### config.mk
export PLATFORM = asap7
export DESIGN_NAME = bus_dest_bank_flat
export DESIGN_NICKNAME = d
export VERILOG_FILES = /design/src/rtl/bus_codes_pkg.sv /design/src/rtl/bus_dest_bank_if.sv /design/src/rtl/bus_dest_bank_decode.sv /design/src/rtl/bus_dest_bank.sv /design/src/flat_wrapper.sv
export SDC_FILE = /design/constraint.sdc
export NUM_CORES = 1
export LEC_CHECK = 0
export CAP_MARGIN = 10
export CORE_MARGIN = 1
export CORE_UTILIZATION = 43
export CORNER = WC
export CTS_BUF_LIST = BUFx4_ASAP7_75t_R BUFx8_ASAP7_75t_R
export DETAILED_ROUTE_END_ITERATION = 6
export DONT_BUFFER_PORTS = 1
export HOLD_SLACK_MARGIN = 10.0
export SYNTH_ARGS = -nofsm -noshare
export SYNTH_HDL_FRONTEND = slang
export SYNTH_SLANG_ARGS = --single-unit
### constraint.sdc
# times in ps, capacitances in fF
create_clock -name clock -period 650 [get_ports clock]
set_input_delay 32.5 -clock clock [delete_from_list [all_inputs] [get_ports clock]]
set_output_delay 32.5 -clock clock [all_outputs]
set_load 2 [all_outputs]
### src/rtl/bus_codes_pkg.sv
`default_nettype none
// +----------------------------------------------------------------------------+
// | Package   : bus_codes_pkg                                                  |
// | Brief     : Shared bus source/destination code map and datapath widths.    |
// | Revision  : 1.0 - initial release                                          |
// +----------------------------------------------------------------------------+
package bus_codes_pkg;

    localparam int DATA_W = 32;
    localparam int CODE_W = 5;

    localparam logic [CODE_W-1:0] CODE_R0      = 5'd0;
    localparam logic [CODE_W-1:0] CODE_R1      = 5'd1;
    localparam logic [CODE_W-1:0] CODE_R2      = 5'd2;
    localparam logic [CODE_W-1:0] CODE_R3      = 5'd3;
    localparam logic [CODE_W-1:0] CODE_R4      = 5'd4;
    localparam logic [CODE_W-1:0] CODE_R5      = 5'd5;
    localparam logic [CODE_W-1:0] CODE_R6      = 5'd6;
    localparam logic [CODE_W-1:0] CODE_R7      = 5'd7;
    localparam logic [CODE_W-1:0] CODE_R8      = 5'd8;
    localparam logic [CODE_W-1:0] CODE_R9      = 5'd9;
    localparam logic [CODE_W-1:0] CODE_R10     = 5'd10;
    localparam logic [CODE_W-1:0] CODE_R11     = 5'd11;
    localparam logic [CODE_W-1:0] CODE_R12     = 5'd12;
    localparam logic [CODE_W-1:0] CODE_R13     = 5'd13;
    localparam logic [CODE_W-1:0] CODE_R14     = 5'd14;
    localparam logic [CODE_W-1:0] CODE_R15     = 5'd15;
    localparam logic [CODE_W-1:0] CODE_HI      = 5'd16;
    localparam logic [CODE_W-1:0] CODE_LO      = 5'd17;
    localparam logic [CODE_W-1:0] CODE_ZHI     = 5'd18;
    localparam logic [CODE_W-1:0] CODE_ZLO     = 5'd19;
    localparam logic [CODE_W-1:0] CODE_PC      = 5'd20;
    localparam logic [CODE_W-1:0] CODE_MDR     = 5'd21;
    localparam logic [CODE_W-1:0] CODE_INPORT  = 5'd22;
    localparam logic [CODE_W-1:0] CODE_SIGNEXT = 5'd23;

    typedef enum logic [0:0] {
        BUF_EMPTY = 1'b0,
        BUF_FULL  = 1'b1
    } buf_state_t;

    // Only the register file, hi/lo, pc and mdr accept bus writes.
    function automatic logic is_writable(input logic [CODE_W-1:0] code);
        return (code <= CODE_LO) || (code == CODE_PC) || (code == CODE_MDR);
    endfunction

endpackage
`default_nettype wire

### src/rtl/bus_dest_bank_if.sv
`default_nettype none
// +----------------------------------------------------------------------------+
// | Interface : bus_dest_bank_if                                               |
// | Brief     : Write handshake plus pc/mdr side controls for the dest bank.   |
// | Revision  : 1.0 - initial release                                          |
// +----------------------------------------------------------------------------+
interface bus_dest_bank_if;
    import bus_codes_pkg::*;

    logic [DATA_W-1:0] busIn;
    logic [CODE_W-1:0] dest;
    logic              destValid;
    logic              destReady;
    logic              hold;
    logic              incPC;
    logic              mdrRead;
    logic [DATA_W-1:0] mdrMemIn;

    modport master (
        output busIn, dest, destValid, hold, incPC, mdrRead, mdrMemIn,
        input  destReady
    );

    modport slave (
        input  busIn, dest, destValid, hold, incPC, mdrRead, mdrMemIn,
        output destReady
    );
endinterface
`default_nettype wire

### src/rtl/bus_dest_bank_decode.sv
`default_nettype none
// +----------------------------------------------------------------------------+
// | Module    : bus_dest_decode                                                |
// | Brief     : Destination code to one-hot load enables plus illegal flag.    |
// |             R0_ZERO_EN: code 0 decodes to no enable and is not illegal.    |
// | Revision  : 1.0 - initial release                                          |
// +----------------------------------------------------------------------------+
module bus_dest_decode
    import bus_codes_pkg::*;
(
    input  wire logic [CODE_W-1:0] code,
    output logic      [31:0]       load_en,
    output logic                   illegal
);

    always_comb begin
        load_en = '0;
        illegal = 1'b0;
        if (is_writable(code)) begin
            load_en[code] = 1'b1;
        end else begin
            illegal = 1'b1;
        end
`ifdef R0_ZERO_EN
        if (code == CODE_R0) begin
            load_en = '0;
        end
`endif
    end

endmodule
`default_nettype wire

### src/rtl/bus_dest_bank.sv
`default_nettype none
// +----------------------------------------------------------------------------+
// | Module    : bus_dest_bank                                                  |
// | Brief     : One-deep buffered bus write port into r0-r15, hi, lo, pc, mdr. |
// |             R0_ZERO_EN: r0 is hardwired to zero.                           |
// | Revision  : 1.0 - initial release                                          |
// +----------------------------------------------------------------------------+
module bus_dest_bank
    import bus_codes_pkg::*;
(
    input  wire logic        clock,
    input  wire logic        clear,
    bus_dest_bank_if.slave   busif,
    output logic [DATA_W-1:0] r0,
    output logic [DATA_W-1:0] r1,
    output logic [DATA_W-1:0] r2,
    output logic [DATA_W-1:0] r3,
    output logic [DATA_W-1:0] r4,
    output logic [DATA_W-1:0] r5,
    output logic [DATA_W-1:0] r6,
    output logic [DATA_W-1:0] r7,
    output logic [DATA_W-1:0] r8,
    output logic [DATA_W-1:0] r9,
    output logic [DATA_W-1:0] r10,
    output logic [DATA_W-1:0] r11,
    output logic [DATA_W-1:0] r12,
    output logic [DATA_W-1:0] r13,
    output logic [DATA_W-1:0] r14,
    output logic [DATA_W-1:0] r15,
    output logic [DATA_W-1:0] hi,
    output logic [DATA_W-1:0] lo,
    output logic [DATA_W-1:0] pc,
    output logic [DATA_W-1:0] mdr,
    output logic              errFlag,
    output logic              wrConflict
);

    buf_state_t        r_state;
    logic [DATA_W-1:0] r_buf_data;
    logic [CODE_W-1:0] r_buf_dest;

    logic [DATA_W-1:0] r_gpr [16];
    logic [DATA_W-1:0] r_hi;
    logic [DATA_W-1:0] r_lo;
    logic [DATA_W-1:0] r_pc;
    logic [DATA_W-1:0] r_mdr;
    logic              r_err;
    logic              r_conflict;

    logic              w_accept;
    logic              w_commit;
    logic [31:0]       w_load_en;
    logic              w_illegal;
    logic              w_unused_en;

    assign busif.destReady = !clear && ((r_state == BUF_EMPTY) || !busif.hold);
    assign w_accept        = busif.destValid && busif.destReady;
    assign w_commit        = (r_state == BUF_FULL) && !busif.hold;

    // Read-only and out-of-range codes never produce an enable.
    assign w_unused_en = ^{w_load_en[31:22], w_load_en[19:18]};

    bus_dest_decode u_decode (
        .code    (r_buf_dest),
        .load_en (w_load_en),
        .illegal (w_illegal)
    );

    // Buffer FSM: a commit and a fresh accept may share one edge.
    always_ff @(posedge clock) begin
        if (clear) begin
            r_state    <= BUF_EMPTY;
            r_buf_data <= '0;
            r_buf_dest <= '0;
        end else begin
            case (r_state)
                BUF_EMPTY: begin
                    if (w_accept) begin
                        r_state    <= BUF_FULL;
                        r_buf_data <= busif.busIn;
                        r_buf_dest <= busif.dest;
                    end
                end
                BUF_FULL: begin
                    if (w_accept) begin
                        r_buf_data <= busif.busIn;
                        r_buf_dest <= busif.dest;
                    end else if (w_commit) begin
                        r_state <= BUF_EMPTY;
                    end
                end
                default: r_state <= BUF_EMPTY;
            endcase
        end
    end

    always_ff @(posedge clock) begin
        if (clear) begin
            for (int i = 0; i < 16; i++) begin
                r_gpr[i] <= '0;
            end
            r_hi       <= '0;
            r_lo       <= '0;
            r_pc       <= '0;
            r_mdr      <= '0;
            r_err      <= 1'b0;
            r_conflict <= 1'b0;
        end else begin
            for (int i = 0; i < 16; i++) begin
                if (w_commit && w_load_en[i]) begin
                    r_gpr[i] <= r_buf_data;
                end
            end
            if (w_commit && w_load_en[CODE_HI]) begin
                r_hi <= r_buf_data;
            end
            if (w_commit && w_load_en[CODE_LO]) begin
                r_lo <= r_buf_data;
            end
            // A bus write to pc overrides the increment.
            if (w_commit && w_load_en[CODE_PC]) begin
                r_pc <= r_buf_data;
            end else if (busif.incPC) begin
                r_pc <= r_pc + 32'd1;
            end
            // Memory load owns mdr; a colliding bus write is dropped and flagged.
            if (busif.mdrRead) begin
                r_mdr <= busif.mdrMemIn;
            end else if (w_commit && w_load_en[CODE_MDR]) begin
                r_mdr <= r_buf_data;
            end
            r_conflict <= w_commit && w_load_en[CODE_MDR] && busif.mdrRead;
            if (w_commit && w_illegal) begin
                r_err <= 1'b1;
            end
        end
    end

`ifdef R0_ZERO_EN
    assign r0 = '0;
`else
    assign r0 = r_gpr[0];
`endif
    assign r1         = r_gpr[1];
    assign r2         = r_gpr[2];
    assign r3         = r_gpr[3];
    assign r4         = r_gpr[4];
    assign r5         = r_gpr[5];
    assign r6         = r_gpr[6];
    assign r7         = r_gpr[7];
    assign r8         = r_gpr[8];
    assign r9         = r_gpr[9];
    assign r10        = r_gpr[10];
    assign r11        = r_gpr[11];
    assign r12        = r_gpr[12];
    assign r13        = r_gpr[13];
    assign r14        = r_gpr[14];
    assign r15        = r_gpr[15];
    assign hi         = r_hi;
    assign lo         = r_lo;
    assign pc         = r_pc;
    assign mdr        = r_mdr;
    assign errFlag    = r_err;
    assign wrConflict = r_conflict;

endmodule
`default_nettype wire

### src/flat_wrapper.sv
// flat-port wrapper written by rule: the top's interface ports become plain ports
module bus_dest_bank_flat import bus_codes_pkg::*;
  (clock, clear, r0, r1, r2, r3, r4, r5, r6, r7, r8, r9, r10, r11, r12, r13, r14, r15, hi, lo, pc, mdr, errFlag, wrConflict, busif_busIn, busif_dest, busif_destValid, busif_hold, busif_incPC, busif_mdrRead, busif_mdrMemIn, busif_destReady);
  bus_dest_bank_if busif_i ();
  input  wire logic clock;
  input  wire logic clear;
  output logic [DATA_W-1:0] r0;
  output logic [DATA_W-1:0] r1;
  output logic [DATA_W-1:0] r2;
  output logic [DATA_W-1:0] r3;
  output logic [DATA_W-1:0] r4;
  output logic [DATA_W-1:0] r5;
  output logic [DATA_W-1:0] r6;
  output logic [DATA_W-1:0] r7;
  output logic [DATA_W-1:0] r8;
  output logic [DATA_W-1:0] r9;
  output logic [DATA_W-1:0] r10;
  output logic [DATA_W-1:0] r11;
  output logic [DATA_W-1:0] r12;
  output logic [DATA_W-1:0] r13;
  output logic [DATA_W-1:0] r14;
  output logic [DATA_W-1:0] r15;
  output logic [DATA_W-1:0] hi;
  output logic [DATA_W-1:0] lo;
  output logic [DATA_W-1:0] pc;
  output logic [DATA_W-1:0] mdr;
  output logic errFlag;
  output logic wrConflict;
  input wire logic [$bits(busif_i.busIn)-1:0] busif_busIn;
  input wire logic [$bits(busif_i.dest)-1:0] busif_dest;
  input wire logic [$bits(busif_i.destValid)-1:0] busif_destValid;
  input wire logic [$bits(busif_i.hold)-1:0] busif_hold;
  input wire logic [$bits(busif_i.incPC)-1:0] busif_incPC;
  input wire logic [$bits(busif_i.mdrRead)-1:0] busif_mdrRead;
  input wire logic [$bits(busif_i.mdrMemIn)-1:0] busif_mdrMemIn;
  output wire logic [$bits(busif_i.destReady)-1:0] busif_destReady;
  assign busif_i.busIn = busif_busIn;
  assign busif_i.dest = busif_dest;
  assign busif_i.destValid = busif_destValid;
  assign busif_i.hold = busif_hold;
  assign busif_i.incPC = busif_incPC;
  assign busif_i.mdrRead = busif_mdrRead;
  assign busif_i.mdrMemIn = busif_mdrMemIn;
  assign busif_destReady = busif_i.destReady;
  bus_dest_bank u_core (.clock(clock), .clear(clear), .busif(busif_i), .r0(r0), .r1(r1), .r2(r2), .r3(r3), .r4(r4), .r5(r5), .r6(r6), .r7(r7), .r8(r8), .r9(r9), .r10(r10), .r11(r11), .r12(r12), .r13(r13), .r14(r14), .r15(r15), .hi(hi), .lo(lo), .pc(pc), .mdr(mdr), .errFlag(errFlag), .wrConflict(wrConflict));
endmodule
* After elaboration in Yosys (flattened, before gate mapping)
Memories as Yosys holds them, arrays and structs flattened. Cells that the tools add are included.
Word-level totals: bits in registers 168, bits in latches 0, RAM bits 512, memory bits (read-only) 0, input port bits 75, output and inout port bits 643, word-level logic and storage cells 146, memories 1
Memories:
- u_core.r_gpr | depth 16, bits a word 32, read ports 16, clocked after Yosys merged registers in 0, write ports 16, RTL line bus_dest_bank.sv:42 | logic [DATA_W-1:0] r_gpr [16];
Operators by class: $add $sub $neg 1, $mul 0, div/mod/pow operators 0, $lt $le $gt $ge 3, equality and inequality tests 2, shift operators 0, multiplexer cells 80, bitwise operators 17, reduce and logical (&&, ||, !) cells 33
Operators with widths (number):
- two-way mux 32 bit | 21
- two-way mux 1 bit | 55
- adder 32 x 1 -> 32 bit (second input constant) | 1
- logical AND 1 bit | 26
- two-way mux 22 bit | 1
- OR 1 bit | 16
- equality test 5 bit (second input constant) | 2
- less-than comparator 5 x 6 -> 1 bit (second input constant) | 1
- demux 1 bit (select 5 bit) | 1
- greater-or-equal comparator 5 x 1 -> 1 bit (second input constant) | 1
- <= comparator 5 bit (second input constant) | 1
- two-way mux 5 bit | 1
- nonzero test 2 bit | 2
- logical OR 1 bit | 3
- zero test 1 bit | 2
- case mux 1 bit (2 select lines) | 1
- NOT 1 bit | 1

* Logic depth before layout (Yosys ltp)
Gate-level depths: netlist (run 1).
word-level depth 10, depth in mapped cells 10, depth with buffers taken out 5

* Hierarchy
A second synthesis (run 1) with hierarchy kept.
Unflattened totals: cell total of the unflattened synthesis 3887, area total of the unflattened synthesis 462.157 um^2
Modules (own cells, without submodules):
- bus_dest_bank | instances 1, cells each 3840, area each 455.887 um^2, seq. area each 198.288 um^2
- bus_dest_decode | instances 1, cells each 47, area each 6.269 um^2, seq. area each 0.000 um^2

* Worst setup path before layout (run 1)
OpenSTA, ideal clock, no wires.
path kind flip-flop to flip-flop, start point register u_core.r_pc[4], in the netlist u_core.pc[4], end point register u_core.r_pc[18], in the netlist u_core.pc[18], setup time 27.3 ps, arrival 480.3 ps, required time 622.7 ps, slack 142.4 ps, stages on the path, launching flop included 9, path buffers 3, clock period less this slack 507.6 ps, path through DFFHQNx1 > OR5x1 > BUFx6f > OR4x1 > BUFx6f > OR5x1 > NAND2x1 > AO32x1 > BUFx3
Between the ends: cells in the longest elaborated chain, start to end 3
RTL lines:
- start: declaration | RTL line bus_dest_bank.sv:45 | logic [DATA_W-1:0] r_pc;
- start signal: assignment | RTL line bus_dest_bank.sv:122 | r_pc <= r_buf_data;
- start signal: assignment | RTL line bus_dest_bank.sv:124 | r_pc <= r_pc + 32'd1;
- adder 32 x 1 -> 32 bit | RTL line bus_dest_bank.sv:124
- two-way mux 32 bit | RTL line bus_dest_bank.sv:123 | end else if (busif.incPC) begin
- two-way mux 32 bit | RTL line bus_dest_bank.sv:121 | if (w_commit && w_load_en[CODE_PC]) begin
Every way passes these cells. The select of a mux whose other input is x is not followed. A chain may end at the register's enable or synchronous reset.

* Final worst setup path (run 1)
start point register u_core.r_buf_dest[3], end point register u_core.r_mdr[16], in the netlist u_core.mdr[16]
Between the ends: cells in the longest elaborated chain, start to end 7, elaborated cells between the ends (all ways) 13, those cells by class 3 x order compare; 2 x eq/ne; 3 x mux; 5 x reduce/logical
RTL lines:
- start: declaration | RTL line bus_dest_bank.sv:40 | logic [CODE_W-1:0] r_buf_dest;
- start signal: assignment | RTL line bus_dest_bank.sv:81 | r_buf_dest <= busif.dest;
- start signal: assignment | RTL line bus_dest_bank.sv:87 | r_buf_dest <= busif.dest;
- less-than comparator 5 x 6 -> 1 bit (not written as such) / greater-or-equal comparator 5 x 1 -> 1 bit (equally long branches) | RTL line bus_dest_bank_decode.sv:20 | load_en[code] = 1'b1;
- logical AND 1 bit (not written as such) | RTL line bus_dest_bank_decode.sv:20
- two-way mux 1 bit (not written as such) | RTL line bus_dest_bank_decode.sv:20
- demux 1 bit (select 5 bit) | RTL line bus_dest_bank_decode.sv:20
- two-way mux 22 bit (*) | RTL line bus_dest_bank_decode.sv:19 | if (is_writable(code)) begin
- logical AND 1 bit (*) | RTL line bus_dest_bank.sv:129 | end else if (w_commit && w_load_en[CODE_MDR]) begin
- nonzero test 2 bit (no line) (*)
- end signal: assignment | RTL line bus_dest_bank.sv:128 | r_mdr <= busif.mdrMemIn;
- end signal: assignment | RTL line bus_dest_bank.sv:130 | r_mdr <= r_buf_data;
- end: declaration | RTL line bus_dest_bank.sv:46 | logic [DATA_W-1:0] r_mdr;
Mark *: on every way between the ends. The rest lies on a longest branch, timed or not.

==> results of run 1 <==
==> through the flow <==
step                      std cells  hold WS, ps  utilization
after floorplan                3563         49.6            -
after global placement         3372         38.6        0.407
after detailed placement       3372         39.0        0.407
after CTS                      3842         10.9        0.453
after global routing           3848         14.5        0.454
final                          3848         25.5        0.454
==> timing repair <==
item	in CTS	in global routing
hold buffers	329	4
setup endpoints to repair	0	0
endpoints found under the hold margin	325	67
==> state kept, by name, indices dropped and copies added, names as in the netlist <==
signal             flops
u_core.r_gpr         512
u_core.hi             32
u_core.lo             32
u_core.mdr            32
u_core.pc             32
u_core.r_buf_data     32
u_core.r_buf_dest      5
u_core.errFlag         1
u_core.r_state         1
u_core.wrConflict      1
==> power breakdown <==
part	total [mW]	leakage (nW)	switching, mW	internal [mW]
Clock	0.826	391	0.355	0.471
Sequential	1.01	1730	0.0138	0.995
Combinational	0.175	4030	0.112	0.0590
Total	2.01	6150	0.481	1.52
==> critical path, cell delays in order (launching register included) <==
cell and delay (ps):
DFFHQNx1_ASAP7_75t_R 125, INVx1_ASAP7_75t_R 54, OR5x1_ASAP7_75t_R 160, BUFx3_ASAP7_75t_R 81
NAND2x1_ASAP7_75t_R 23, OA211x2_ASAP7_75t_R 42, OA21x2_ASAP7_75t_R 33, BUFx2_ASAP7_75t_R 27
==> cell usage after synthesis, types with 10 or more instances <==
cell type / n
INVx1_ASAP7_75t_R: 686
DFFHQNx1_ASAP7_75t_R: 680
BUFx2_ASAP7_75t_R: 569
OR3x1_ASAP7_75t_R: 372
OA211x2_ASAP7_75t_R: 288
OAI21x1_ASAP7_75t_R: 279
NAND2x1_ASAP7_75t_R: 215
AO21x1_ASAP7_75t_R: 105
AND3x1_ASAP7_75t_R: 104
OA21x2_ASAP7_75t_R: 80
AND2x2_ASAP7_75t_R: 48
OR4x1_ASAP7_75t_R: 30
NOR2x1_ASAP7_75t_R: 22
OR2x2_ASAP7_75t_R: 18
AO32x1_ASAP7_75t_R: 11
OR5x1_ASAP7_75t_R: 10
==> path summary, 6_finish.rpt <==
path	from	end	slack [ps]	cells after the start
worst max-delay path	u_core.r_buf_dest[3]	u_core.mdr[16]	77	7
worst min-delay path	busif_hold	u_core.r_gpr[1][127]	25	3
worst max register to register	u_core.r_buf_dest[3]	u_core.mdr[16]	77	7
worst min register to register	u_core.r_gpr[1][59]	u_core.r_gpr[1][59]	94	2
==> cell families (layout without fill, tap and decap cells) <==
| group | Yosys count | count (layout) | share of synthesized area |
|---|---|---|---|
| xor gates and xnor gates | 5 | 5 | 0.00185 |
| AOI/OAI and AO/OA | 773 | 773 | 0.199 |
| and+or+nand+nor | 839 | 839 | 0.173 |
| DFF | 680 | 680 | 0.458 |
| buffers and inverters | 1266 | 1258 | 0.168 |
==> layer usage <==
layer	share of wire	vias up	global-route usage	wire length, µm
M2	0.37	17113	0.310	4930
M7	0.00015	-	0	2
M5	0.041	20	0.0357	551
M1	-	11042	-	-
M3	0.44	2560	0.250	5940
M4	0.15	519	0.0708	2010
M6	0.0021	2	0.00215	28
==> area by class of cell <==
| type | count | area (µm²) |
|---|---|---|
| Timing Repair Buffer | 431 | 33.7 |
| Inverter | 686 | 30.0 |
| Sequential cell | 680 | 198 |
| Clock inverter | 14 | 1.04 |
| Clock buffer | 127 | 20.3 |
| Multi-Input combinational cell | 1617 | 162 |
| Tap cell | 293 | 8.54 |
| Fill cell | 5019 | 546 |
==> placed cells by master, fill, tap and decap left out, types with 13 or more instances in the layout <==
cell                  count
AND2x2_ASAP7_75t_R       48
AND3x1_ASAP7_75t_R      104
INVx1_ASAP7_75t_R       685
OR3x1_ASAP7_75t_R       372
AO21x1_ASAP7_75t_R      105
NOR2x1_ASAP7_75t_R       22
OR2x2_ASAP7_75t_R        18
DFFHQNx1_ASAP7_75t_R    680
BUFx8_ASAP7_75t_R       101
NAND2x1_ASAP7_75t_R     215
BUFx3_ASAP7_75t_R        16
BUFx6f_ASAP7_75t_R       13
BUFx2_ASAP7_75t_R       395
OR4x1_ASAP7_75t_R        30
OA21x2_ASAP7_75t_R       80
BUFx4_ASAP7_75t_R        26
OA211x2_ASAP7_75t_R     288
OAI21x1_ASAP7_75t_R     279
==> impl_table.tex, run 1 <==
\begin{tabular}{lr}
\hline
Metric & Value \\
\hline
\multicolumn{2}{l}{\textbf{Status}} \\
\quad Result of the run & finished with violations \\
\quad Violations in the final reports & max-slew violations \\
\multicolumn{2}{l}{\textbf{Logic synthesis}} \\
\quad Average footprint of a synthesized cell & 0.121 µm² \\
\quad Netlist Area Pre-Place & 433 µm² \\
\quad Cell accounting for the most synthesized area & DFFHQNx1\_ASAP7\_75t\_R \\
\quad Net count after synthesis & 3638 \\
\quad Area fraction of the dominant cell type after synthesis & 0.458 \\
\quad Largest cells by area after synthesis & DFFHQNx1\_ASAP7\_75t\_R (46\%), BUFx2\_ASAP7\_75t\_R (9.6\%), OA211x2\_ASAP7\_75t\_R (7.8\%), OAI21x1\_ASAP7\_75t\_R (7.5\%), OR3x1\_ASAP7\_75t\_R (7.5\%) \\
\quad Syn Inst Count & 3563 \\
\quad Async SR Flop Fraction & 0 \\
\quad Number of library cell types mapped by synthesis & 27 \\
\quad Number of warning messages in the yosys log & 1 \\
\quad Number of storage elements in the synthesis netlist & 680 \\
\quad Predominant post-synthesis flop cell & DFFHQNx1\_ASAP7\_75t\_R \\
\quad Part of the Yosys area used for sequential elements & 0.458 \\
\multicolumn{2}{l}{\textbf{STA}} \\
\quad Part of the cycle the worst path needs & 0.882 \\
\quad Headroom to the max-slew limit & -0.0728 \\
\quad Setup TNS after final layout & 0 ps \\
\quad Highest attainable clock frequency & 1.74 GHz \\
\quad Post-route worst setup slack & 76.6 ps \\
\quad Unrepaired setup endpoints after global routing & no \\
\quad Slew @ Worst Pin & 343 ps \\
\quad Setup clock skew after layout & 9.98 ps \\
\quad Fin. max-slew vios & 71 \\
\quad Fin crit period & 573 ps \\
\quad Number of failing setup endpoints in the final timing report & 0 \\
\quad Hold Fails Final Rpt & 0 \\
\multicolumn{2}{l}{\textbf{Global route}} \\
\quad Leftover overflow at the end of global routing & 0 \\
\quad GRT Overall Usage & 0.135 \\
\quad Maximum number of pins on one net before global-route repair & 285 \\
\quad Via count of the first global-routing pass & 26320 \\
\quad Wire length of the first global-routing pass & 18.5 mm \\
\multicolumn{2}{l}{\textbf{Clock tree}} \\
\quad TritonCTS clock tree & built \\
\quad Clock-pin transition on the worst setup and hold timing paths & 21 ps \\
\quad Clock latency of the later-clocked register in the worst-skew pair & 138 ps \\
\quad Setup fix buffers added after clock tree synthesis & 0 \\
\quad Cell at the root of the clock tree & BUFx8\_ASAP7\_75t\_R \\
\quad Maximum number of buffers from clock root to sink & 3 \\
\quad CTS sink count & 680 \\
\quad Cts bufs inserted & 85 \\
\quad H-tree depth & 3 \\
\multicolumn{2}{l}{\textbf{Routing}} \\
\quad Per-cell routed wire length & 3.50 µm \\
\quad DRT Wirelength & 13.5 mm \\
\quad Post-route DRC & 0 \\
\quad Via count normalized by instance count & 8.12 \\
\quad Vias & 31256 \\
\quad First drt pass iteration count & 5 \\
\quad DR iter-0 viols & 857 \\
\quad Post-route ant nets & 0 \\
\multicolumn{2}{l}{\textbf{Place}} \\
\quad HPWL Detailed & 8.85 mm \\
\quad Total cell area at the placement stage & 407 µm² \\
\quad Buffers added on ports & 0 \\
\quad Placement Setup Slack & 91.3 ps \\
\quad GP Congestion & 0.575 \\
\multicolumn{2}{l}{\textbf{Final layout}} \\
\quad Final instance area & 454 µm² \\
\quad Area growth from synthesis to layout & 4.87\% \\
\quad Total number of nets in the final design & 3576 \\
\quad Total inserted antenna cells & 0 \\
\quad Share of final-layout standard cells stronger than drive strength 1 & 0.285 \\
\multicolumn{2}{l}{\textbf{Job}} \\
\quad Number of violations of the max-capacitance limit & 0 \\
\multicolumn{2}{l}{\textbf{Critical path}} \\
\quad Required time at the endpoint of the critical path & 765 ps \\
\quad Arrival @ worst endpoint & 688 ps \\
\quad Nature of the critical path endpoint & flip-flop \\
\quad Category of the most critical setup path & reg -> reg \\
\quad Largest fanout on the critical path & 13 \\
\quad Type of element launching the critical path & flip-flop \\
\multicolumn{2}{l}{\textbf{Power}} \\
\quad Total power after layout & 2.01 mW \\
\quad Leakage dissipation & 6150 nW \\
\quad Power per cell area & 4430 mW/mm² \\
\quad Highest ir drop seen on vdd & 1.84 mV \\
\multicolumn{2}{l}{\textbf{Die}} \\
\quad Core area & 1000 µm² \\
\quad Effective utilization at floorplan & 0.433 \\
\quad DIE AREA & 0.00114 mm² \\
\quad Row count & 117 \\
\quad Die height & 33.7 µm \\
\quad Die X-Extent & 33.7 µm \\
\quad I/O pin count & 718 \\
\multicolumn{2}{l}{\textbf{Hold path}} \\
\quad Class of the most critical hold timing path & in -> reg \\
\hline
\end{tabular}
(Power assumes the default switching activity.)
==> run 2, diff against run 1 <==
- BUFFER_PORTS_ARGS: default -> -buffer_cell BUFx2_ASAP7_75t_R
- DONT_BUFFER_PORTS: 1 -> default
- PLACE_DENSITY: default -> 0.66
==> run 2 against run 1 <==
- the flow now finishes without violations
- final cell count grew 17%
- register-to-register slack improved by 8 ps
- sequential power barely moved
- worst setup slack improved by 7.9 ps
- critical endpoint is now u_core.r_gpr[1][215]
- largest power group unchanged
- fmax grew 1.4%
- first-iteration DRC count grew 0.58%
- global-route usage up 0.21 points
- via count up 8.7%
- total power up 1.4%
- highest routed layer is now M6
==> impl_table.tex, run 2 (same netlist as run 1, synthesis figures left out) <==
\begin{tabular}{lr}
\hline
Metric & Value \\
\hline
\multicolumn{2}{l}{\textbf{Status}} \\
\quad Result of the run & finished, final reports clean (was finished with violations) \\
\multicolumn{2}{l}{\textbf{STA}} \\
\quad Hold Fails Final Rpt & 0 (unchanged) \\
\quad Slew @ Worst Pin & 286 ps (was 343 ps) \\
\quad Setup clock skew after layout & 10.8 ps (was 9.98 ps) \\
\quad Setup TNS after final layout & 0 ps (unchanged) \\
\quad Headroom to the max-slew limit & 0.107 (was -0.0728) \\
\quad Part of the cycle the worst path needs & 0.870 (was 0.882) \\
\quad Unrepaired setup endpoints after global routing & no (unchanged) \\
\quad Fin. max-slew vios & 0 (was 71) \\
\quad Number of failing setup endpoints in the final timing report & 0 (unchanged) \\
\quad Fin crit period & 565 ps (was 573 ps) \\
\quad Highest attainable clock frequency & 1.77 GHz (was 1.74 GHz) \\
\multicolumn{2}{l}{\textbf{Routing}} \\
\quad M4 Routed Length & 1.99 mm (was 2.01 mm) \\
\quad Highest metal used & M6 (was M7) \\
\quad Post-route DRC & 0 (unchanged) \\
\quad DR iter-0 viols & 862 (was 857) \\
\quad Per-cell routed wire length & 3.02 µm (was 3.50 µm) \\
\quad Via count normalized by instance count & 7.55 (was 8.12) \\
\quad First drt pass iteration count & 4 (was 5) \\
\quad DRT Wirelength & 13.6 mm (was 13.5 mm) \\
\quad Post-route ant nets & 0 (unchanged) \\
\quad Routed length on M2 & 5.12 mm (was 4.93 mm) \\
\quad Vias & 33975 (was 31256) \\
\quad M3 routed wirelength & 6.10 mm (was 5.94 mm) \\
\multicolumn{2}{l}{\textbf{Place}} \\
\quad Total cell area at the placement stage & 460 µm² (was 407 µm²) \\
\quad HPWL Detailed & 9.22 mm (was 8.85 mm) \\
\quad GP Congestion & 0.582 (was 0.575) \\
\quad Buffers added on ports & 717 (was 0) \\
\multicolumn{2}{l}{\textbf{Clock tree}} \\
\quad Clock latency of the later-clocked register in the worst-skew pair & 139 ps (was 138 ps) \\
\quad H-tree depth & 3 (unchanged) \\
\quad Cell at the root of the clock tree & BUFx8\_ASAP7\_75t\_R (unchanged) \\
\quad TritonCTS clock tree & built (unchanged) \\
\quad CTS sink count & 680 (unchanged) \\
\quad Number of resized instances in the post-cts repair step & 0 \\
\quad Maximum number of buffers from clock root to sink & 3 (unchanged) \\
\quad Clock-pin transition on the worst setup and hold timing paths & 21 ps (about the same) \\
\quad Cts bufs inserted & 87 (was 85) \\
\multicolumn{2}{l}{\textbf{Power}} \\
\quad Power Internal & 1.55 mW (was 1.52 mW) \\
\quad Highest ir drop seen on vdd & 1.87 mV (was 1.84 mV) \\
\quad Fraction of power consumed by the clock network & 0.417 (was 0.411) \\
\quad Share of power burned in registers & 0.496 (was 0.502) \\
\quad Power per cell area & 4070 mW/mm² (was 4430 mW/mm²) \\
\quad Total power after layout & 2.04 mW (was 2.01 mW) \\
\quad Leakage dissipation & 7500 nW (was 6150 nW) \\
\quad Power share of the combinational group & 0.088 (was 0.087) \\
\quad Switching power summed over all nets & 0.485 mW (was 0.481 mW) \\
\quad Switching share of total power & 0.238 (was 0.239) \\
\multicolumn{2}{l}{\textbf{Final layout}} \\
\quad Total inserted antenna cells & 0 (unchanged) \\
\quad Commonest non-fill, non-tap cell in the layout & BUFx2\_ASAP7\_75t\_R (was INVx1\_ASAP7\_75t\_R) \\
\quad Area growth from synthesis to layout & 15.7\% (was 4.87\%) \\
\quad Number of flip-flops in the largest register & 512 (unchanged) \\
\quad Final instance area & 501 µm² (was 454 µm²) \\
\quad Most flops, register & u\_core.r\_gpr (unchanged) \\
\quad Total number of nets in the final design & 4220 (was 3576) \\
\quad Share of final-layout standard cells stronger than drive strength 1 & 0.396 (was 0.285) \\
\quad Commonest non-fill, non-tap cells in the layout & BUFx2\_ASAP7\_75t\_R (1039), INVx1\_ASAP7\_75t\_R (685), DFFHQNx1\_ASAP7\_75t\_R (680) (was INVx1\_ASAP7\_75t\_R (685), DFFHQNx1\_ASAP7\_75t\_R (680), BUFx2\_ASAP7\_75t\_R (395)) \\
\multicolumn{2}{l}{\textbf{Global route}} \\
\quad GRT Overall Usage & 0.137 (was 0.135) \\
\quad Leftover overflow at the end of global routing & 0 (unchanged) \\
\quad Via count of the first global-routing pass & 29002 (was 26320) \\
\quad Maximum number of pins on one net before global-route repair & 123 (was 285) \\
\quad Wire length of the first global-routing pass & 19.0 mm (was 18.5 mm) \\
\multicolumn{2}{l}{\textbf{Job}} \\
\quad Number of violations of the max-capacitance limit & 0 (unchanged) \\
\multicolumn{2}{l}{\textbf{Critical path}} \\
\quad Nature of the critical path endpoint & flip-flop (unchanged) \\
\quad Crit path cell chain & INVx1 -> OR3x1 -> BUFx5 -> NOR2x1 -> BUFx2 -> OA211x2 (was INVx1 -> OR5x1 -> BUFx3 -> NAND2x1 -> OA211x2 -> OA21x2 -> BUFx2) \\
\quad Arrival @ worst endpoint & 677 ps (was 688 ps) \\
\quad Endpoint of the most critical register-to-register path & u\_core.r\_gpr[1][215] (was u\_core.mdr[16]) \\
\quad Capture point of the critical path & u\_core.r\_gpr[1][215] (was u\_core.mdr[16]) \\
\quad Type of element launching the critical path & flip-flop (unchanged) \\
\quad Required time at the endpoint of the critical path & 762 ps (was 765 ps) \\
\quad Critical Path Start & u\_core.r\_buf\_dest[4] (was u\_core.r\_buf\_dest[3]) \\
\quad FF-to-FF Start & u\_core.r\_buf\_dest[4] (was u\_core.r\_buf\_dest[3]) \\
\quad Largest fanout on the critical path & 61 (was 13) \\
\quad Number of cell instances on the worst register-to-register path & 6 (was 7) \\
\quad CP peak stage delay & 121 ps (was 160 ps) \\
\quad Worst setup slack for register-to-register paths & 85 ps (was 77 ps) \\
\quad Category of the most critical setup path & reg -> reg (unchanged) \\
\quad Slowest cell on crit path & DFFHQNx1\_ASAP7\_75t\_R (was OR5x1\_ASAP7\_75t\_R) \\
\multicolumn{2}{l}{\textbf{Hold path}} \\
\quad Class of the most critical hold timing path & in -> reg (unchanged) \\
\quad Startpoint of the most critical hold path & busif\_mdrRead (was busif\_hold) \\
\multicolumn{2}{l}{\textbf{Die}} \\
\quad I/O pin count & 718 (unchanged) \\
\quad Core area & 1000 µm² (unchanged) \\
\quad Die X-Extent & 33.7 µm (unchanged) \\
\quad Die height & 33.7 µm (unchanged) \\
\quad Effective utilization at floorplan & 0.433 (unchanged) \\
\quad DIE AREA & 0.00114 mm² (unchanged) \\
\quad Row count & 117 (unchanged) \\
\hline
\end{tabular}
run 2: routing by layer:
layer	GRT usage	vias to the layer above
M7	0	-
M3	0.257	2907
M4	0.0555	469
M6	0	0
M5	0.0278	6
M2	0.335	18253
M1	-	12340
run 2: worst max-delay path: cells and delay by family (launching register included):
kind | cells | cell delay (ps)
simple gates | 2 | 114
buf+inv | 3 | 222
compound gates | 1 | 61
flops | 1 | 121
run 2: what timing repair did:
action	CTS	global route
hold endpoints to repair	131	3
setup buffers	0	0
hold buffers	254	2
run 2: power groups by stage:
stage                     clock (mW)  sequential, mW  combinational [mW]
after floorplan                    0            1.04               0.115
after CTS                      0.853            1.01               0.179
final                          0.850            1.01               0.179
after global placement             0            1.04               0.155
after detailed placement           0            1.04               0.155
after global routing           0.888            1.01               0.187
run 2: worst min path at each step:
| stage | endpoint | slack [ps] | depth (start not counted) |
|---|---|---|---|
| after CTS | u_core.r_buf_data[15] | 11 | 5 |
| final | u_core.wrConflict | 21 | 3 |
| after floorplan | u_core.r_buf_data[28] | 50 | 1 |
| after global placement | u_core.r_buf_data[1] | 76 | 2 |
| after detailed placement | u_core.r_buf_data[22] | 76 | 2 |
| after global routing | u_core.wrConflict | 15 | 3 |
run 2: layout make-up:
type,count,area (µm²)
clock inverters,15,1.08
multi-input cells,1617,162
clock buffers,138,21.3
fillers,5225,499
repair buffers,1073,79.5
flip-flops and latches,680,198
well taps,293,8.54
inverters,686,30.0
run 2: through the flow:
| step | std cells | util | hold WS, ps | setup slack, ps |
|---|---|---|---|---|
| 2_1_floorplan | 3563 | - | 49.6 | 142 |
| 3_3_place_gp | 4093 | 0.460 | 75.6 | 116 |
| 4_1_cts | 4500 | 0.501 | 11.3 | 97.3 |
| 6_report | 4502 | 0.501 | 21.1 | 84.5 |
| 3_5_place_dp | 4093 | 0.460 | 75.7 | 108 |
| 5_1_grt | 4502 | 0.501 | 14.6 | 67.9 |
==> run 3, diff against run 2 <==
- PLACE_DENSITY: 0.66 -> 0.69
- clock period: 650 -> 498 ps (I/O delays scaled with it)
==> run 3 against run 2 <==
- die area stayed put
- fmax is 16% higher
- non-clock buffer count is 47 higher
- routed wire length is 0.33% lower
- hold slack better by 0.89 ps
- critical path type unchanged
- sequential power is 30% higher
- via count is 0.76% higher
- utilization is 0.39 points higher
- design area is 0.77% higher
- global-route usage hardly changed
==> impl_table.tex, run 3 (same netlist as run 1, synthesis figures left out) <==
\begin{tabular}{lr}
\hline
Metric & Value \\
\hline
\multicolumn{2}{l}{\textbf{Job}} \\
\quad Number of violations of the max-capacitance limit & 0 (unchanged) \\
\multicolumn{2}{l}{\textbf{Final layout}} \\
\quad Most flops, register & u\_core.r\_gpr (unchanged) \\
\quad Final core area utilization & 0.505 (was 0.501) \\
\quad Filler cell count in the final layout & 5095 (was 5225) \\
\quad Total inserted antenna cells & 0 (unchanged) \\
\quad Commonest non-fill, non-tap cells in the layout & BUFx2\_ASAP7\_75t\_R (1069), INVx1\_ASAP7\_75t\_R (685), DFFHQNx1\_ASAP7\_75t\_R (680) (was BUFx2\_ASAP7\_75t\_R (1039), INVx1\_ASAP7\_75t\_R (685), DFFHQNx1\_ASAP7\_75t\_R (680)) \\
\quad Footprint of the flip-flops and latches & 198 µm² (unchanged) \\
\quad Commonest non-fill, non-tap cell in the layout & BUFx2\_ASAP7\_75t\_R (unchanged) \\
\quad Share of final-layout standard cells stronger than drive strength 1 & 0.401 (was 0.396) \\
\quad Total number of nets in the final design & 4264 (was 4220) \\
\quad Area growth from synthesis to layout & 16.6\% (was 15.7\%) \\
\quad Number of flip-flops in the largest register & 512 (unchanged) \\
\quad Multi-input gate area & 162 µm² (unchanged) \\
\multicolumn{2}{l}{\textbf{Clock tree}} \\
\quad Clock-pin transition on the worst setup and hold timing paths & 22 ps (was 21 ps) \\
\quad Cts bufs inserted & 84 (was 87) \\
\quad Clock latency of the later-clocked register in the worst-skew pair & 137 ps (was 139 ps) \\
\quad Maximum number of buffers from clock root to sink & 3 (unchanged) \\
\quad Cell at the root of the clock tree & BUFx8\_ASAP7\_75t\_R (unchanged) \\
\quad CTS sink count & 680 (unchanged) \\
\quad TritonCTS clock tree & built (unchanged) \\
\quad Setup fix buffers added after clock tree synthesis & 0 (unchanged) \\
\quad H-tree depth & 3 (unchanged) \\
\multicolumn{2}{l}{\textbf{Critical path}} \\
\quad Arrival @ worst endpoint & 614 ps (was 677 ps) \\
\quad Type of element launching the critical path & flip-flop (unchanged) \\
\quad Category of the most critical setup path & reg -> reg (unchanged) \\
\quad Largest fanout on the critical path & 32 (was 61) \\
\quad Crit path cell chain & OR2x2 -> OR3x1 -> BUFx4 -> NOR2x1 -> BUFx2 -> NAND2x1 -> OA211x2 (was INVx1 -> OR3x1 -> BUFx5 -> NOR2x1 -> BUFx2 -> OA211x2) \\
\quad CP peak stage delay & 95 ps (was 121 ps) \\
\quad Required time at the endpoint of the critical path & 624 ps (was 762 ps) \\
\quad Slowest cell on crit path & DFFHQNx1\_ASAP7\_75t\_R (unchanged) \\
\quad Nature of the critical path endpoint & flip-flop (unchanged) \\
\multicolumn{2}{l}{\textbf{STA}} \\
\quad Slew @ Worst Pin & 290 ps (was 286 ps) \\
\quad Fin. max-slew vios & 0 (unchanged) \\
\quad Number of failing setup endpoints in the final timing report & 0 (unchanged) \\
\quad Part of the cycle the worst path needs & 0.978 (was 0.870) \\
\quad Fin crit period & 487 ps (was 565 ps) \\
\quad Setup clock skew after layout & 10.9 ps (was 10.8 ps) \\
\quad Headroom to the max-slew limit & 0.0925 (was 0.107) \\
\quad Hold Fails Final Rpt & 0 (unchanged) \\
\quad Post-route worst hold slack & 22.0 ps (was 21.1 ps) \\
\quad Unrepaired setup endpoints after global routing & no (unchanged) \\
\quad Highest attainable clock frequency & 2.05 GHz (was 1.77 GHz) \\
\quad Setup TNS after final layout & 0 ps (unchanged) \\
\multicolumn{2}{l}{\textbf{Global route}} \\
\quad Leftover overflow at the end of global routing & 0 (unchanged) \\
\quad Via count of the first global-routing pass & 29475 (was 29002) \\
\quad Maximum number of pins on one net before global-route repair & 102 (was 123) \\
\quad Wire length of the first global-routing pass & 19.1 mm (was 19.0 mm) \\
\quad GRT Overall Usage & 0.137 (about the same) \\
\multicolumn{2}{l}{\textbf{Status}} \\
\quad Result of the run & finished, final reports clean (unchanged) \\
\multicolumn{2}{l}{\textbf{Power}} \\
\quad Switching power summed over all nets & 0.627 mW (was 0.485 mW) \\
\quad Leakage dissipation & 7620 nW (was 7500 nW) \\
\quad Fraction of power consumed by the clock network & 0.411 (was 0.417) \\
\quad Share of power burned in registers & 0.498 (was 0.496) \\
\quad Power Internal & 2.00 mW (was 1.55 mW) \\
\quad Power share of the combinational group & 0.091 (was 0.088) \\
\quad Highest ir drop seen on vdd & 2.17 mV (was 1.87 mV) \\
\quad Switching share of total power & 0.238 (about the same) \\
\quad Power per cell area & 5220 mW/mm² (was 4070 mW/mm²) \\
\quad Total power after layout & 2.63 mW (was 2.04 mW) \\
\multicolumn{2}{l}{\textbf{Routing}} \\
\quad Vias & 34232 (was 33975) \\
\quad DRT Wirelength & 13.6 mm (about the same) \\
\quad Post-route ant nets & 0 (unchanged) \\
\quad DR iter-0 viols & 970 (was 862) \\
\quad First drt pass iteration count & 4 (unchanged) \\
\quad Post-route DRC & 0 (unchanged) \\
\quad Via count normalized by instance count & 7.54 (was 7.55) \\
\quad Per-cell routed wire length & 2.99 µm (was 3.02 µm) \\
\multicolumn{2}{l}{\textbf{Die}} \\
\quad I/O pin count & 718 (unchanged) \\
\quad Die X-Extent & 33.7 µm (unchanged) \\
\quad Effective utilization at floorplan & 0.433 (unchanged) \\
\quad Die height & 33.7 µm (unchanged) \\
\quad Row count & 117 (unchanged) \\
\quad Core area & 1000 µm² (unchanged) \\
\quad DIE AREA & 0.00114 mm² (unchanged) \\
\multicolumn{2}{l}{\textbf{Hold path}} \\
\quad Class of the most critical hold timing path & in -> reg (unchanged) \\
\multicolumn{2}{l}{\textbf{Place}} \\
\quad Buffers added on ports & 717 (unchanged) \\
\quad HPWL Detailed & 9.37 mm (was 9.22 mm) \\
\quad GP Congestion & 0.586 (was 0.582) \\
\hline
\end{tabular}
run 3: cell count changes in the layout (fill, tap and decap cells not counted), moves of 2 or more:
cell                previous run  this run
INVx3_ASAP7_75t_R              6         8
BUFx3_ASAP7_75t_R             15        17
BUFx6f_ASAP7_75t_R             5        23
BUFx4_ASAP7_75t_R             39        27
BUFx2_ASAP7_75t_R           1039      1069
INVx4_ASAP7_75t_R              5         2
BUFx5_ASAP7_75t_R             13         8
BUFx8_ASAP7_75t_R            100       103
run 3: per-stage QoR:
step / cell area (µm²) / cells / worst slack [ps]
2_1_floorplan: 433 / 3563 / 2.00
3_3_place_gp: 464 / 4141 / 25.1
3_5_place_dp: 464 / 4141 / 21.6
4_1_cts: 504 / 4540 / 19.2
5_1_grt: 504 / 4540 / 2.86
6_report: 504 / 4540 / 10.8
run 3: critical path, delay by kind of cell, from the launching register on:
family	cells	cell delay [ps]
AND/OR/NAND/NOR	4	161
buffers and inverters	2	137
flip-flops	1	95
AO/OA/AOI/OAI	1	56
run 3: timing repair:
item                       CTS  global route
setup endpoints to repair    0             3
hold endpoints to repair    96             0
hold buffers               255             0
gates resized for setup      0             3
run 3: final timing paths:
path,start,slack (ps),endpoint,depth (start not counted)
min reg2reg,u_core.r_gpr[1][56],94,u_core.r_gpr[1][56],2
max,u_core.r_state,11,u_core.r_gpr[1][191],7
min,busif_hold,22,u_core.errFlag,5
max reg2reg,u_core.r_state,11,u_core.r_gpr[1][191],7
run 3: power by group through the flow:
stage	Clock [mW]	Sequential [mW]	Combinational, mW
after detailed placement	0	1.35	0.209
after global routing	1.13	1.31	0.250
after floorplan	0	1.35	0.149
after global placement	0	1.35	0.209
final	1.08	1.31	0.240
after CTS	1.08	1.31	0.240
run 3: routing by layer:
metal	wire (µm)	track usage	share of wire	up-vias
M1	-	-	-	12422
M2	4980	0.330	0.37	18386
M3	6040	0.256	0.45	2970
M4	2170	0.0620	0.16	450
M5	372	0.0274	0.027	4
M6	0	0	0	0
M7	0	0	0	-
run 3: final cells by class:
type,count,share of cell area
sequential,680,0.393
multi-input combinational,1617,0.321
timing repair buffer,1120,0.167
inverter,686,0.0596
clock buffer,128,0.0406
tap,293,0.0169
clock inverter,16,0.00223
